--- src/rtl/matrix_icon_scanner_pkg.sv ---
// Shared encodings, FSM state type, level thresholds and default 8x5 mode bitmaps
// for the LED matrix icon scanner.
package matrix_icon_scanner_pkg;

    typedef enum logic [1:0] {
        NIVEL_CRITICO = 2'd0,
        NIVEL_BAIXO   = 2'd1,
        NIVEL_MEDIO   = 2'd2,
        NIVEL_ALTO    = 2'd3
    } nivel_e;

    typedef enum logic [1:0] {
        MODO_NONE        = 2'd0,
        MODO_ASPERSAO    = 2'd1,
        MODO_GOTEJAMENTO = 2'd2,
        MODO_RESERVED    = 2'd3
    } modo_e;

    typedef enum logic [1:0] {
        ST_IDLE,
        ST_SHOW_LEVEL,
        ST_SHOW_MODE
    } state_e;

    // Level icons share their low bits with nivel_e so the id is {0, nivel}.
    typedef enum logic [2:0] {
        ICON_CRITICO     = 3'd0,
        ICON_BAIXO       = 3'd1,
        ICON_MEDIO       = 3'd2,
        ICON_ALTO        = 3'd3,
        ICON_ASPERSAO    = 3'd4,
        ICON_GOTEJAMENTO = 3'd5,
        ICON_BLANK       = 3'd6
    } icon_e;

    // Rows counted back from the bottom row at which the interior fill starts.
    localparam int THR_OFS_CRITICO = 1;
    localparam int THR_OFS_BAIXO   = 3;
    localparam int THR_OFS_MEDIO   = 5;

    localparam int BMP_ROWS = 8;
    localparam int BMP_COLS = 5;

    // Packed as {row7, ..., row0}; bit c of a row is column c.
    localparam logic [BMP_ROWS-1:0][BMP_COLS-1:0] BMP_ASPERSAO = {
        5'b00100, 5'b00100, 5'b10101, 5'b01110,
        5'b11111, 5'b01110, 5'b10101, 5'b00100
    };

    localparam logic [BMP_ROWS-1:0][BMP_COLS-1:0] BMP_GOTEJAMENTO = {
        5'b00000, 5'b01110, 5'b11111, 5'b11111,
        5'b01110, 5'b01110, 5'b00100, 5'b00100
    };

    function automatic int level_threshold(input nivel_e lvl, input int num_rows);
        case (lvl)
            NIVEL_CRITICO: return num_rows - THR_OFS_CRITICO;
            NIVEL_BAIXO:   return num_rows - THR_OFS_BAIXO;
            NIVEL_MEDIO:   return num_rows - THR_OFS_MEDIO;
            default:       return 0;
        endcase
    endfunction

    function automatic logic mode_has_icon(input modo_e m);
        return (m == MODO_ASPERSAO) || (m == MODO_GOTEJAMENTO);
    endfunction

endpackage

--- src/rtl/matrix_icon_scanner_if.sv ---
// Control inputs and matrix drive outputs of the icon scanner.
interface matrix_icon_scanner_if
    import matrix_icon_scanner_pkg::*;
#(
    parameter int NUM_ROWS = 8,
    parameter int NUM_COLS = 5
) ();
    logic                        enable;
    nivel_e                      nivel;
    modo_e                       modo;
    logic [NUM_ROWS-1:0]         row_sel;
    logic [NUM_COLS-1:0]         col_data;
    logic [$clog2(NUM_ROWS)-1:0] row_idx;
    logic                        frame_start;
    logic                        showing_mode;

    modport master (
        output enable, nivel, modo,
        input  row_sel, col_data, row_idx, frame_start, showing_mode
    );

    modport slave (
        input  enable, nivel, modo,
        output row_sel, col_data, row_idx, frame_start, showing_mode
    );
endinterface

--- src/rtl/matrix_icon_scanner_icon_rom.sv ---
// Combinational icon bitmap lookup: icon id and row -> column pattern.
module icon_rom
    import matrix_icon_scanner_pkg::*;
#(
    parameter int NUM_ROWS = 8,
    parameter int NUM_COLS = 5
) (
    input  icon_e                       icon,
    input  logic [$clog2(NUM_ROWS)-1:0] row,
    output logic [NUM_COLS-1:0]         cols
);
    localparam int MAP_ROWS = (NUM_ROWS < BMP_ROWS) ? NUM_ROWS : BMP_ROWS;
    localparam int MAP_COLS = (NUM_COLS < BMP_COLS) ? NUM_COLS : BMP_COLS;

    logic [BMP_COLS-1:0] bmp_row;
    int                  thr;

    // Level icons are a frame with an interior fill from the threshold row down;
    // mode icons come from the package bitmaps, clipped to the matrix size.
    always_comb begin
        cols    = '0;
        bmp_row = '0;
        thr     = 0;
        if (int'(row) < MAP_ROWS) begin
            if (icon == ICON_ASPERSAO)
                bmp_row = BMP_ASPERSAO[row[2:0]];
            else if (icon == ICON_GOTEJAMENTO)
                bmp_row = BMP_GOTEJAMENTO[row[2:0]];
        end
        case (icon)
            ICON_CRITICO, ICON_BAIXO, ICON_MEDIO, ICON_ALTO: begin
                thr = level_threshold(nivel_e'(icon[1:0]), NUM_ROWS);
                for (int c = 0; c < NUM_COLS; c++)
                    cols[c] = (c == 0) || (c == NUM_COLS - 1) || (int'(row) >= thr);
            end
            ICON_ASPERSAO, ICON_GOTEJAMENTO: begin
                for (int c = 0; c < MAP_COLS; c++)
                    cols[c] = bmp_row[c];
            end
            default: cols = '0;
        endcase
    end
endmodule

--- src/rtl/matrix_icon_scanner.sv ---
// Row-multiplexed LED matrix scanner showing a tank level icon that alternates
// with an irrigation mode icon, with a blinking critical level.
//
// state         | meaning
// ST_IDLE       | display dark, all counters held at 0
// ST_SHOW_LEVEL | scanning the level icon (blanked on odd blink phase when critico)
// ST_SHOW_MODE  | scanning the aspersao / gotejamento icon
module matrix_icon_scanner
    import matrix_icon_scanner_pkg::*;
#(
    parameter int NUM_ROWS     = 8,
    parameter int NUM_COLS     = 5,
    parameter int SCAN_DIV     = 1000,
    parameter int ALT_FRAMES   = 50,
    parameter int BLINK_FRAMES = 25
) (
    input logic                   clk,
    input logic                   reset,
    matrix_icon_scanner_if.slave  bus
);
    localparam int ROW_W   = $clog2(NUM_ROWS);
    localparam int PRESC_W = (SCAN_DIV > 1) ? $clog2(SCAN_DIV) : 1;
    localparam int FRAME_W = (ALT_FRAMES > 1) ? $clog2(ALT_FRAMES) : 1;
    localparam int BLINK_W = (BLINK_FRAMES > 1) ? $clog2(BLINK_FRAMES) : 1;

    state_e              state, nxt_state;
    nivel_e              nivel_s, nxt_nivel;
    modo_e               modo_s, nxt_modo;
    logic [PRESC_W-1:0]  presc;
    logic [ROW_W-1:0]    row_cnt, nxt_row;
    logic [FRAME_W-1:0]  frame_cnt, nxt_frame_cnt;
    logic [BLINK_W-1:0]  blink_cnt, nxt_blink_cnt;
    logic                blink_phase, nxt_phase;
    logic                row_tick, frame_wrap, alt_done;
    icon_e               icon;
    logic [NUM_COLS-1:0] icon_cols;
    logic [NUM_ROWS-1:0] row_sel_q;
    logic [NUM_COLS-1:0] col_data_q;
    logic                frame_start_q, showing_mode_q;

    // Next displayed view: row, sampled inputs, state and blink phase after this edge.
    always_comb begin
        row_tick      = (presc == PRESC_W'(SCAN_DIV - 1));
        frame_wrap    = (state != ST_IDLE) && row_tick && (row_cnt == ROW_W'(NUM_ROWS - 1));
        alt_done      = (frame_cnt == FRAME_W'(ALT_FRAMES - 1));
        nxt_state     = state;
        nxt_nivel     = nivel_s;
        nxt_modo      = modo_s;
        nxt_phase     = blink_phase;
        nxt_row       = row_cnt + ROW_W'(1);
        nxt_frame_cnt = frame_cnt;
        nxt_blink_cnt = blink_cnt;
        if (state == ST_IDLE) begin
            nxt_state     = ST_SHOW_LEVEL;
            nxt_nivel     = bus.nivel;
            nxt_modo      = bus.modo;
            nxt_phase     = 1'b0;
            nxt_row       = '0;
            nxt_frame_cnt = '0;
            nxt_blink_cnt = '0;
        end else if (frame_wrap) begin
            nxt_nivel = bus.nivel;
            nxt_modo  = bus.modo;
            nxt_row   = '0;
            case (state)
                ST_SHOW_LEVEL: if (alt_done && mode_has_icon(nxt_modo)) nxt_state = ST_SHOW_MODE;
                ST_SHOW_MODE:  if (alt_done || !mode_has_icon(nxt_modo)) nxt_state = ST_SHOW_LEVEL;
                default:       nxt_state = state;
            endcase
            nxt_frame_cnt = (nxt_state != state || alt_done) ? '0 : frame_cnt + FRAME_W'(1);
            if (nxt_nivel != NIVEL_CRITICO) begin
                nxt_phase     = 1'b0;
                nxt_blink_cnt = '0;
            end else if (blink_cnt == BLINK_W'(BLINK_FRAMES - 1)) begin
                nxt_phase     = ~blink_phase;
                nxt_blink_cnt = '0;
            end else begin
                nxt_blink_cnt = blink_cnt + BLINK_W'(1);
            end
        end
    end

    // Icon to show for the next view; a critico level on the odd blink phase goes dark.
    always_comb begin
        icon = ICON_BLANK;
        if (nxt_state == ST_SHOW_MODE) begin
            if (nxt_modo == MODO_ASPERSAO)
                icon = ICON_ASPERSAO;
            else if (nxt_modo == MODO_GOTEJAMENTO)
                icon = ICON_GOTEJAMENTO;
        end else if (!(nxt_nivel == NIVEL_CRITICO && nxt_phase)) begin
            icon = icon_e'({1'b0, nxt_nivel});
        end
    end

    icon_rom #(
        .NUM_ROWS (NUM_ROWS),
        .NUM_COLS (NUM_COLS)
    ) u_icon_rom (
        .icon (icon),
        .row  (nxt_row),
        .cols (icon_cols)
    );

    // FSM, counters and registered matrix drive; all outputs change on the same edge.
    always_ff @(posedge clk) begin
        if (reset || !bus.enable) begin
            state          <= ST_IDLE;
            nivel_s        <= NIVEL_CRITICO;
            modo_s         <= MODO_NONE;
            presc          <= '0;
            row_cnt        <= '0;
            frame_cnt      <= '0;
            blink_cnt      <= '0;
            blink_phase    <= 1'b0;
            row_sel_q      <= '0;
            col_data_q     <= '0;
            frame_start_q  <= 1'b0;
            showing_mode_q <= 1'b0;
        end else begin
            presc         <= (state == ST_IDLE || row_tick) ? '0 : presc + PRESC_W'(1);
            frame_start_q <= frame_wrap;
            if (state == ST_IDLE || row_tick) begin
                state          <= nxt_state;
                nivel_s        <= nxt_nivel;
                modo_s         <= nxt_modo;
                blink_phase    <= nxt_phase;
                frame_cnt      <= nxt_frame_cnt;
                blink_cnt      <= nxt_blink_cnt;
                row_cnt        <= nxt_row;
                row_sel_q      <= NUM_ROWS'(1) << nxt_row;
                col_data_q     <= icon_cols;
                showing_mode_q <= (nxt_state == ST_SHOW_MODE);
            end
        end
    end

    assign bus.row_sel      = row_sel_q;
    assign bus.col_data     = col_data_q;
    assign bus.row_idx      = row_cnt;
    assign bus.frame_start  = frame_start_q;
    assign bus.showing_mode = showing_mode_q;

endmodule
--- src/flat_wrapper.sv ---
// flat-port wrapper written by rule: the top's interface ports become plain ports
module matrix_icon_scanner_flat import matrix_icon_scanner_pkg::*;
#(
    parameter int NUM_ROWS     = 8,
    parameter int NUM_COLS     = 5,
    parameter int SCAN_DIV     = 1000,
    parameter int ALT_FRAMES   = 50,
    parameter int BLINK_FRAMES = 25
)
  (clk, reset, bus_enable, bus_nivel, bus_modo, bus_row_sel, bus_col_data, bus_row_idx, bus_frame_start, bus_showing_mode);
  matrix_icon_scanner_if #(.NUM_ROWS(NUM_ROWS), .NUM_COLS(NUM_COLS)) bus_i ();
  input logic clk;
  input logic reset;
  input wire logic [$bits(bus_i.enable)-1:0] bus_enable;
  input wire logic [$bits(bus_i.nivel)-1:0] bus_nivel;
  input wire logic [$bits(bus_i.modo)-1:0] bus_modo;
  output wire logic [$bits(bus_i.row_sel)-1:0] bus_row_sel;
  output wire logic [$bits(bus_i.col_data)-1:0] bus_col_data;
  output wire logic [$bits(bus_i.row_idx)-1:0] bus_row_idx;
  output wire logic [$bits(bus_i.frame_start)-1:0] bus_frame_start;
  output wire logic [$bits(bus_i.showing_mode)-1:0] bus_showing_mode;
  assign bus_i.enable = bus_enable;
  assign bus_i.nivel = bus_nivel;
  assign bus_i.modo = bus_modo;
  assign bus_row_sel = bus_i.row_sel;
  assign bus_col_data = bus_i.col_data;
  assign bus_row_idx = bus_i.row_idx;
  assign bus_frame_start = bus_i.frame_start;
  assign bus_showing_mode = bus_i.showing_mode;
  matrix_icon_scanner #(.NUM_ROWS(NUM_ROWS), .NUM_COLS(NUM_COLS), .SCAN_DIV(SCAN_DIV), .ALT_FRAMES(ALT_FRAMES), .BLINK_FRAMES(BLINK_FRAMES)) u_core (.clk(clk), .reset(reset), .bus(bus_i));
endmodule
--- config.mk ---
export PLATFORM = ihp-sg13g2
export DESIGN_NAME = matrix_icon_scanner_flat
export DESIGN_NICKNAME = d
export VERILOG_FILES = /design/src/rtl/matrix_icon_scanner_pkg.sv /design/src/rtl/matrix_icon_scanner_if.sv /design/src/rtl/matrix_icon_scanner_icon_rom.sv /design/src/rtl/matrix_icon_scanner.sv /design/src/flat_wrapper.sv
export SDC_FILE = /design/constraint.sdc
export NUM_CORES = 1
export LEC_CHECK = 0
export BUFFER_PORTS_ARGS = -buffer_cell sg13g2_buf_2
export CAP_MARGIN = 20
export CORE_ASPECT_RATIO = 1.1
export CORE_UTILIZATION = 40
export CTS_CLUSTER_DIAMETER = 200
export CTS_CLUSTER_SIZE = 6
export DETAILED_ROUTE_END_ITERATION = 16
export PLACE_DENSITY_LB_ADDON = 0.08
export SLEW_MARGIN = 20
export SYNTH_ARGS = -nofsm -noshare
export SYNTH_HDL_FRONTEND = slang
export SYNTH_SLANG_ARGS = --single-unit
--- constraint.sdc ---
create_clock -name clk -period 1.9 [get_ports clk]
set_input_delay 0.095 -clock clk [delete_from_list [all_inputs] [get_ports clk]]
set_output_delay 0.095 -clock clk [all_outputs]
set_load 0.005 [all_outputs]
# == Yosys cells after proc, flatten, opt, wreduce, memory -nomap -nowiden ==
# Memories as Yosys holds them, arrays and structs flattened.
# Cells that the tools add are included.
# word_totals
register_bits,46
latchBits,0
ram_bits,0
romBits,80
in_bits,7
output_inout_bits,18
wordCells,98
mem_count,2
# mem_list
name,words,word_bits,rd,rd_clocked_by_memory_dff,wr,line,text
(name not given),8,5,1,0,0,matrix_icon_scanner_icon_rom.sv:28,bmp_row = BMP_GOTEJAMENTO[row[2:0]];
(name not given),8,5,1,0,0,matrix_icon_scanner_icon_rom.sv:26,bmp_row = BMP_ASPERSAO[row[2:0]];
# op_classes
addsub,4
multipliers,0
n_div,0
n_lt_le_gt_ge,2
eq_ne,19
n_shift,1
mux,35
bitwise_logic,1
reduce_logical,22
# op_table
cell,count
two-way mux 5 bit,8
greater-or-equal comparator 4 x 32 -> 1 bit,1
two-way mux 32 bit,1
two-way mux 2 bit,11
two-way mux 6 bit,3
two-way mux 3 bit,5
"adder 10 x 1 -> 10 bit, second input constant",1
"== test 10 bit, second input constant",1
"== test 2 bit, second input constant",5
case mux 5 bit (2 select lines),1
"== test 3 bit, second input constant",3
case mux 3 bit (3 select lines),1
"== test 2 x 1 -> 1 bit, second input constant",4
"<< shifter 1 x 3 -> 8 bit, first input constant",1
"adder 6 x 1 -> 6 bit, second input constant",1
"== test 3 x 2 -> 1 bit, second input constant",2
"== test 6 bit, second input constant",1
zero test 2 bit,3
nonzero test 2 bit,3
"adder 5 x 1 -> 5 bit, second input constant",1
"== test 5 bit, second input constant",1
logical OR 1 bit,5
logical AND 1 bit,4
"< comparator 3 x 4 -> 1 bit, second input constant",1
11 further kinds,16

# == Longest topological paths before layout ==
# depth
word_depth,17
ltp_mapped,9
depth_no_buf,7

# == Cells and area by module ==
# From an unflattened synthesis, not the netlist that was laid out.
# unflattened
cells_unflattened,298
hier_area_um2,4653.7
# modules_own_cells
mod,instances,cells_per_inst,area_each_um2,seq_area_each_um2
matrix_icon_scanner,1,272,4401.6,2253.5
icon_rom,1,26,252.1,0.0

# == Least setup slack after synthesis ==
# No wires, ideal clock.
# synth_timing
kind,reg2reg
from,reg u_core.presc[0]
to,reg u_core.col_data_q[0] (netlist: u_core.bus.col_data[0])
setup_time_ps,140
arrival_ps,1244
required_time_ps,1760
setup_slack_ps,516
path_stages_with_launch,10
path_buffers,2
period_less_slack_ps,1384
cell_sequence,dfrbpq_1 > and3_1 > buf_8 > and4_1 > buf_4 > nand3_1 > nor3_2 > a21o_2 > a21oi_2 > a221oi_1
# synth_between
elab_chain_cells,13
elab_cells_between_ends,38
cone_classes,eq/ne (9); mux (19); reduce/logical (8); memory (2)
# synth_lines
element,line,text
"start, declared",matrix_icon_scanner.sv:29,logic [PRESC_W-1:0] presc;
"start signal, assigned",matrix_icon_scanner.sv:121,presc <= (state == ST_IDLE || row_tick) ? '0 : presc + PRESC_W'(1);
== test 10 bit *,matrix_icon_scanner.sv:43,row_tick = (presc == PRESC_W'(SCAN_DIV - 1));
logical AND 1 bit (2 in a row),matrix_icon_scanner.sv:44,frame_wrap = (state != ST_IDLE) && row_tick && (row_cnt == ROW_W'(NUM_ROWS - 1));
two-way mux 2 bit,matrix_icon_scanner.sv:61,end else if (frame_wrap) begin
two-way mux 2 bit,matrix_icon_scanner.sv:53,if (state == ST_IDLE) begin
== test 2 bit / zero test 2 bit (equally long branches),"matrix_icon_scanner.sv:89, matrix_icon_scanner.sv:91",
two-way mux 2 bit / logical AND 1 bit (equally long branches),"matrix_icon_scanner.sv:89, matrix_icon_scanner.sv:91",
"two-way mux 3 bit, on equally long branches","matrix_icon_scanner.sv:87, matrix_icon_scanner.sv:91",
two-way mux 3 bit,matrix_icon_scanner.sv:86,if (nxt_state == ST_SHOW_MODE) begin
== test 3 bit,"matrix_icon_scanner_icon_rom.sv:27, matrix_icon_scanner_icon_rom.sv:30",
two-way mux 5 bit,matrix_icon_scanner_icon_rom.sv:27,else if (icon == ICON_GOTEJAMENTO)
two-way mux 5 bit,matrix_icon_scanner_icon_rom.sv:25,if (icon == ICON_ASPERSAO)
case mux 5 bit (2 select lines),matrix_icon_scanner_icon_rom.sv:30,case (icon)
"end signal, assigned",matrix_icon_scanner.sv:132,col_data_q <= icon_cols;
"end, declared",matrix_icon_scanner.sv:38,logic [NUM_COLS-1:0] col_data_q;
# Every way passes the cells marked *; elsewhere a longest branch is shown, timed or not. The select of a mux whose other input is x is not followed.
# A chain may end at the register's enable or synchronous reset.

# == Worst setup path in the final report ==
# layout_timing
from,reg u_core.presc[0]
to,reg u_core.col_data_q[3] (netlist: u_core.bus.col_data[3])
# layout_between
elab_chain_cells,14
elab_cells_between_ends,44
cone_classes,order compare (1); eq/ne (11); mux (21); reduce/logical (9); memory (2)
# layout_lines
element,line,text
== test 10 bit *,matrix_icon_scanner.sv:43,
logical AND 1 bit (2 in a row),matrix_icon_scanner.sv:44,
two-way mux 2 bit,matrix_icon_scanner.sv:61,
two-way mux 2 bit,matrix_icon_scanner.sv:53,
== test 2 bit / zero test 2 bit (equally long branches),"matrix_icon_scanner.sv:89, matrix_icon_scanner.sv:91",
two-way mux 2 bit / logical AND 1 bit (equally long branches),"matrix_icon_scanner.sv:89, matrix_icon_scanner.sv:91",
"two-way mux 3 bit, on equally long branches","matrix_icon_scanner.sv:87, matrix_icon_scanner.sv:91",
two-way mux 3 bit,matrix_icon_scanner.sv:86,
== test 2 bit (tied with other cells),matrix_icon_scanner_pkg.sv:56,case (lvl)
case mux 3 bit (3 select lines),matrix_icon_scanner_pkg.sv:56,
two-way mux 32 bit,matrix_icon_scanner_icon_rom.sv:30,
greater-or-equal comparator 4 x 32 -> 1 bit,--,
case mux 5 bit (2 select lines),matrix_icon_scanner_icon_rom.sv:30,
# Marked as above.

==> impl_metrics.py <==
metrics = {
    "outcome": {
        "status": "completed",
    },
    "power_and_ir_drop": {
        "netSwitchingFraction_pct": 14.9,
        "cellPowerDensity_nw_per_um2": 345,
        "ir_drop_v": 0.00311,
        "pwr-share-clk_pct": 22.6,
        "p_leak_nw": 356,
        "p_comb_share_pct": 3.9,
        "switching_power_mw": 0.257,
        "internal_power_mw": 1.46,
        "p_seq_share_pct": 73.5,
    },
    "timing": {
        "finalSetupViolations": 0,
        "slew_viol_final": 0,
        "hold_viol_final": 0,
        "fmax_mhz": 584,
        "tightest_slew_ns": 0.361,
        "tns_ns": 0,
        "relSlewSlack_pct": 85.6,
        "clock_skew_ns": 0.00541,
        "fin_crit_sh_pct": 90.2,
        "min_period_ns": 1.71,
        "fin_ws_ns": 0.187,
        "drv_fanout": 0,
        "rsz0062_at_grt": "no",
    },
    "floorplan": {
        "die_h_um": 144,
        "start_util_pct": 41.3,
        "n_tap_cell": 0,
        "num_rows": 28,
        "core_um2": 10500,
        "io_pins": 25,
        "die_w_um": 134,
        "die-area_um2": 19300,
    },
    "flow_run": {
        "drv_cap": 0,
    },
    "routing": {
        "drt-total-wl_um": 7420,
        "dr_wl_metal4_um": 86,
        "avgRoutedWirePerCell_um": 20.9,
        "route.metal3.wl_um": 3500,
        "route.detailed.drc": 0,
        "drt_first_pass_iters": 4,
        "wl_metal2_um": 3830,
        "drtAntennaViolNets": 0,
        "via_per_inst": 5.60,
        "route.vias.total": 1984,
        "initialDrtViolationCount": 143,
    },
    "placed_design": {
        "port_buffers": 24,
        "preCtsSetupSlack_ns": 0.225,
        "dp_hpwl_um": 5720,
        "place_congestion": 0.460,
    },
    "global_route": {
        "grt_pass1_vias": 2093,
        "track_usage_pct": 5.68,
        "grt_start_max_net_pins": 9,
        "grt_first_pass_wirelength_um": 12300,
        "grt_overflow": 0,
        "antenna_found_initial": 0,
    },
    "synthesis": {
        "syn_area_per_cell_um2": 16.0,
        "synth-warning-count": 1,
        "ys_types": 35,
        "ys_ff_latch": 44,
        "synthFlopType": "dfrbpq_1",
        "syn_inst": 270,
        "syn_area_um2": 4330,
        "ys_seq_area_share_pct": 49.8,
    },
    "final_layout": {
        "fillers": 640,
        "syn2layout_area_growth_pct": 15.4,
        "nNetsFinal": 359,
        "drive_above_1_share_pct": 11.3,
        "diodes": 0,
        "layout_common_cells": "dfrbpq_1, tiehi, nor2_1, nand2_1, buf_2",
    },
    "cts": {
        "clk_pin_slew_ns": 0.05,
        "cts_root_buffer": "buf_4",
        "cts.path.max_buffers": 2,
        "numCtsBuffers": 9,
        "cts_tree": "built",
        "cts_setup_buffers": 0,
        "cts_hold_buf": 0,
        "cts_sinks": 44,
        "clock_latency_ns": 0.23,
        "ctsResizeCount": 0,
        "htree_levels": 3,
    },
    "setup_path": {
        "r2r-end": "u_core.bus.col_data[3]",
        "cp-start-kind": "register",
        "r2r_setup_slack_ns": 0.19,
        "required_ns": 2.01,
        "cp-startpoint": "u_core.presc[0]",
        "arrival_ns": 1.82,
        "cp_max_fo": 8,
        "cp-endpoint": "u_core.bus.col_data[3]",
        "cp-end-kind": "register",
        "rr_startpoint": "u_core.presc[0]",
        "worstSetupPathType": "register to register",
        "reg2reg_depth": 7,
    },
    "worst_hold_path": {
        "hold_path_startpoint": "bus_modo[1]",
        "hp-class": "input port to register",
    },
}
## power by group through the flow
stage / sequential, mW / combinational, mW / clock [mW]
finish: 1.27 / 0.0678 / 0.389
global route: 1.26 / 0.0770 / 0.450
CTS: 1.26 / 0.0670 / 0.409
detailed placement: 1.28 / 0.0667 / 0
global placement: 1.28 / 0.0667 / 0
floorplan: 1.28 / 0.0470 / 0
## per-stage QoR
stage / util, % / area, um^2 / hold slack [ns] / power (mW) / instances
finish: 47.7 / 4990 / 0.0487 / 1.72 / 354
global route: 47.7 / 4990 / 0.0275 / 1.79 / 354
CTS: 47.7 / 4990 / 0.0360 / 1.74 / 354
detailed placement: 46.2 / 4840 / 0.285 / 1.35 / 341
global placement: 46.2 / 4840 / 0.278 / 1.35 / 341
floorplan: - / 4640 / 0.205 / 1.33 / 313
## flip-flops by register name (all words and copies together), names as in the netlist
signal                   flops
u_core.bus.row_sel           8
u_core.modo_s                2
u_core.presc                10
u_core.bus.frame_start       1
u_core.bus.row_idx           3
u_core.frame_cnt             6
u_core.nivel_s               2
u_core.bus.col_data          3
u_core.blink_phase           1
u_core.bus.showing_mode      1
u_core.blink_cnt             5
u_core.state                 2
## worst min path at each step
stage | slack, ns | endpoint | depth (start not counted)
final | 0.05 | u_core.modo_s[1] | 3
after global routing | 0.03 | u_core.modo_s[1] | 3
after CTS | 0.04 | u_core.modo_s[0] | 3
after detailed placement | 0.29 | u_core.presc[0] | 1
after global placement | 0.28 | u_core.presc[0] | 1
after floorplan | 0.21 | u_core.modo_s[0] | 2
## worst max-delay path, cell delays in order (launching register included)
cell	delay, ns
dfrbpq_1	0.22
and3_1	0.24
and4_1	0.31
nand3_1	0.27
nor3_2	0.18
a21o_2	0.19
nand3_1	0.10
a21oi_1	0.09
## synthesized netlist by cell type, types with 2 or more instances
library cell  number  area, um^2
dfrbpq_1          44        2160
nor2_1            35         254
nand2_1           32         232
a21oi_1           23         209
nand3_1           17         154
o21ai_1           15         136
xor2_1            11         160
nor2b_1           10        90.7
nor3_1            10        90.7
nand2b_1           8        72.6
nand4_1            8        87.1
xnor2_1            8         116
buf_1              6        43.5
and2_1             5        45.4
inv_1              5        27.2
a21o_1             3        38.1
a22oi_1            3        32.5
and3_1             3        38.1
and4_1             3        43.5
a221oi_1           2        29.0
buf_4              2        29.0
buf_8              2        47.2
mux2_1             2        36.3
or2_1              2        18.1
## layer usage
| layer | track usage (%) | vias up | share of wire [%] |
|---|---|---|---|
| Metal5 | 0 | - | 0 |
| Metal4 | 0 | 0 | 1.2 |
| Metal3 | 9.49 | 27 | 47 |
| Metal2 | 13.6 | 876 | 52 |
| Metal1 | - | 1081 | - |
## kinds of logic after synthesis
kind of cell / Yosys count / synth area share (%)
flops: 44 / 49.8
other cells: 1 / 0.168
compound gates: 48 / 10.9
mux: 3 / 1.30
xor+xnor: 19 / 6.38
buf+inv: 16 / 3.61
simple gates: 139 / 27.8
## final cells by class
type	instances	area (um^2)	area share, %
Timing Repair Buffer	39	328	6.58
Multi-Input combinational cell	209	2010	40.2
Inverter	5	27.2	0.545
Sequential cell	44	2160	43.2
Clock buffer	9	131	2.62
Tie cell	44	319	6.40
Clock inverter	4	21.8	0.436
Power figures use the tool's default switching activity.
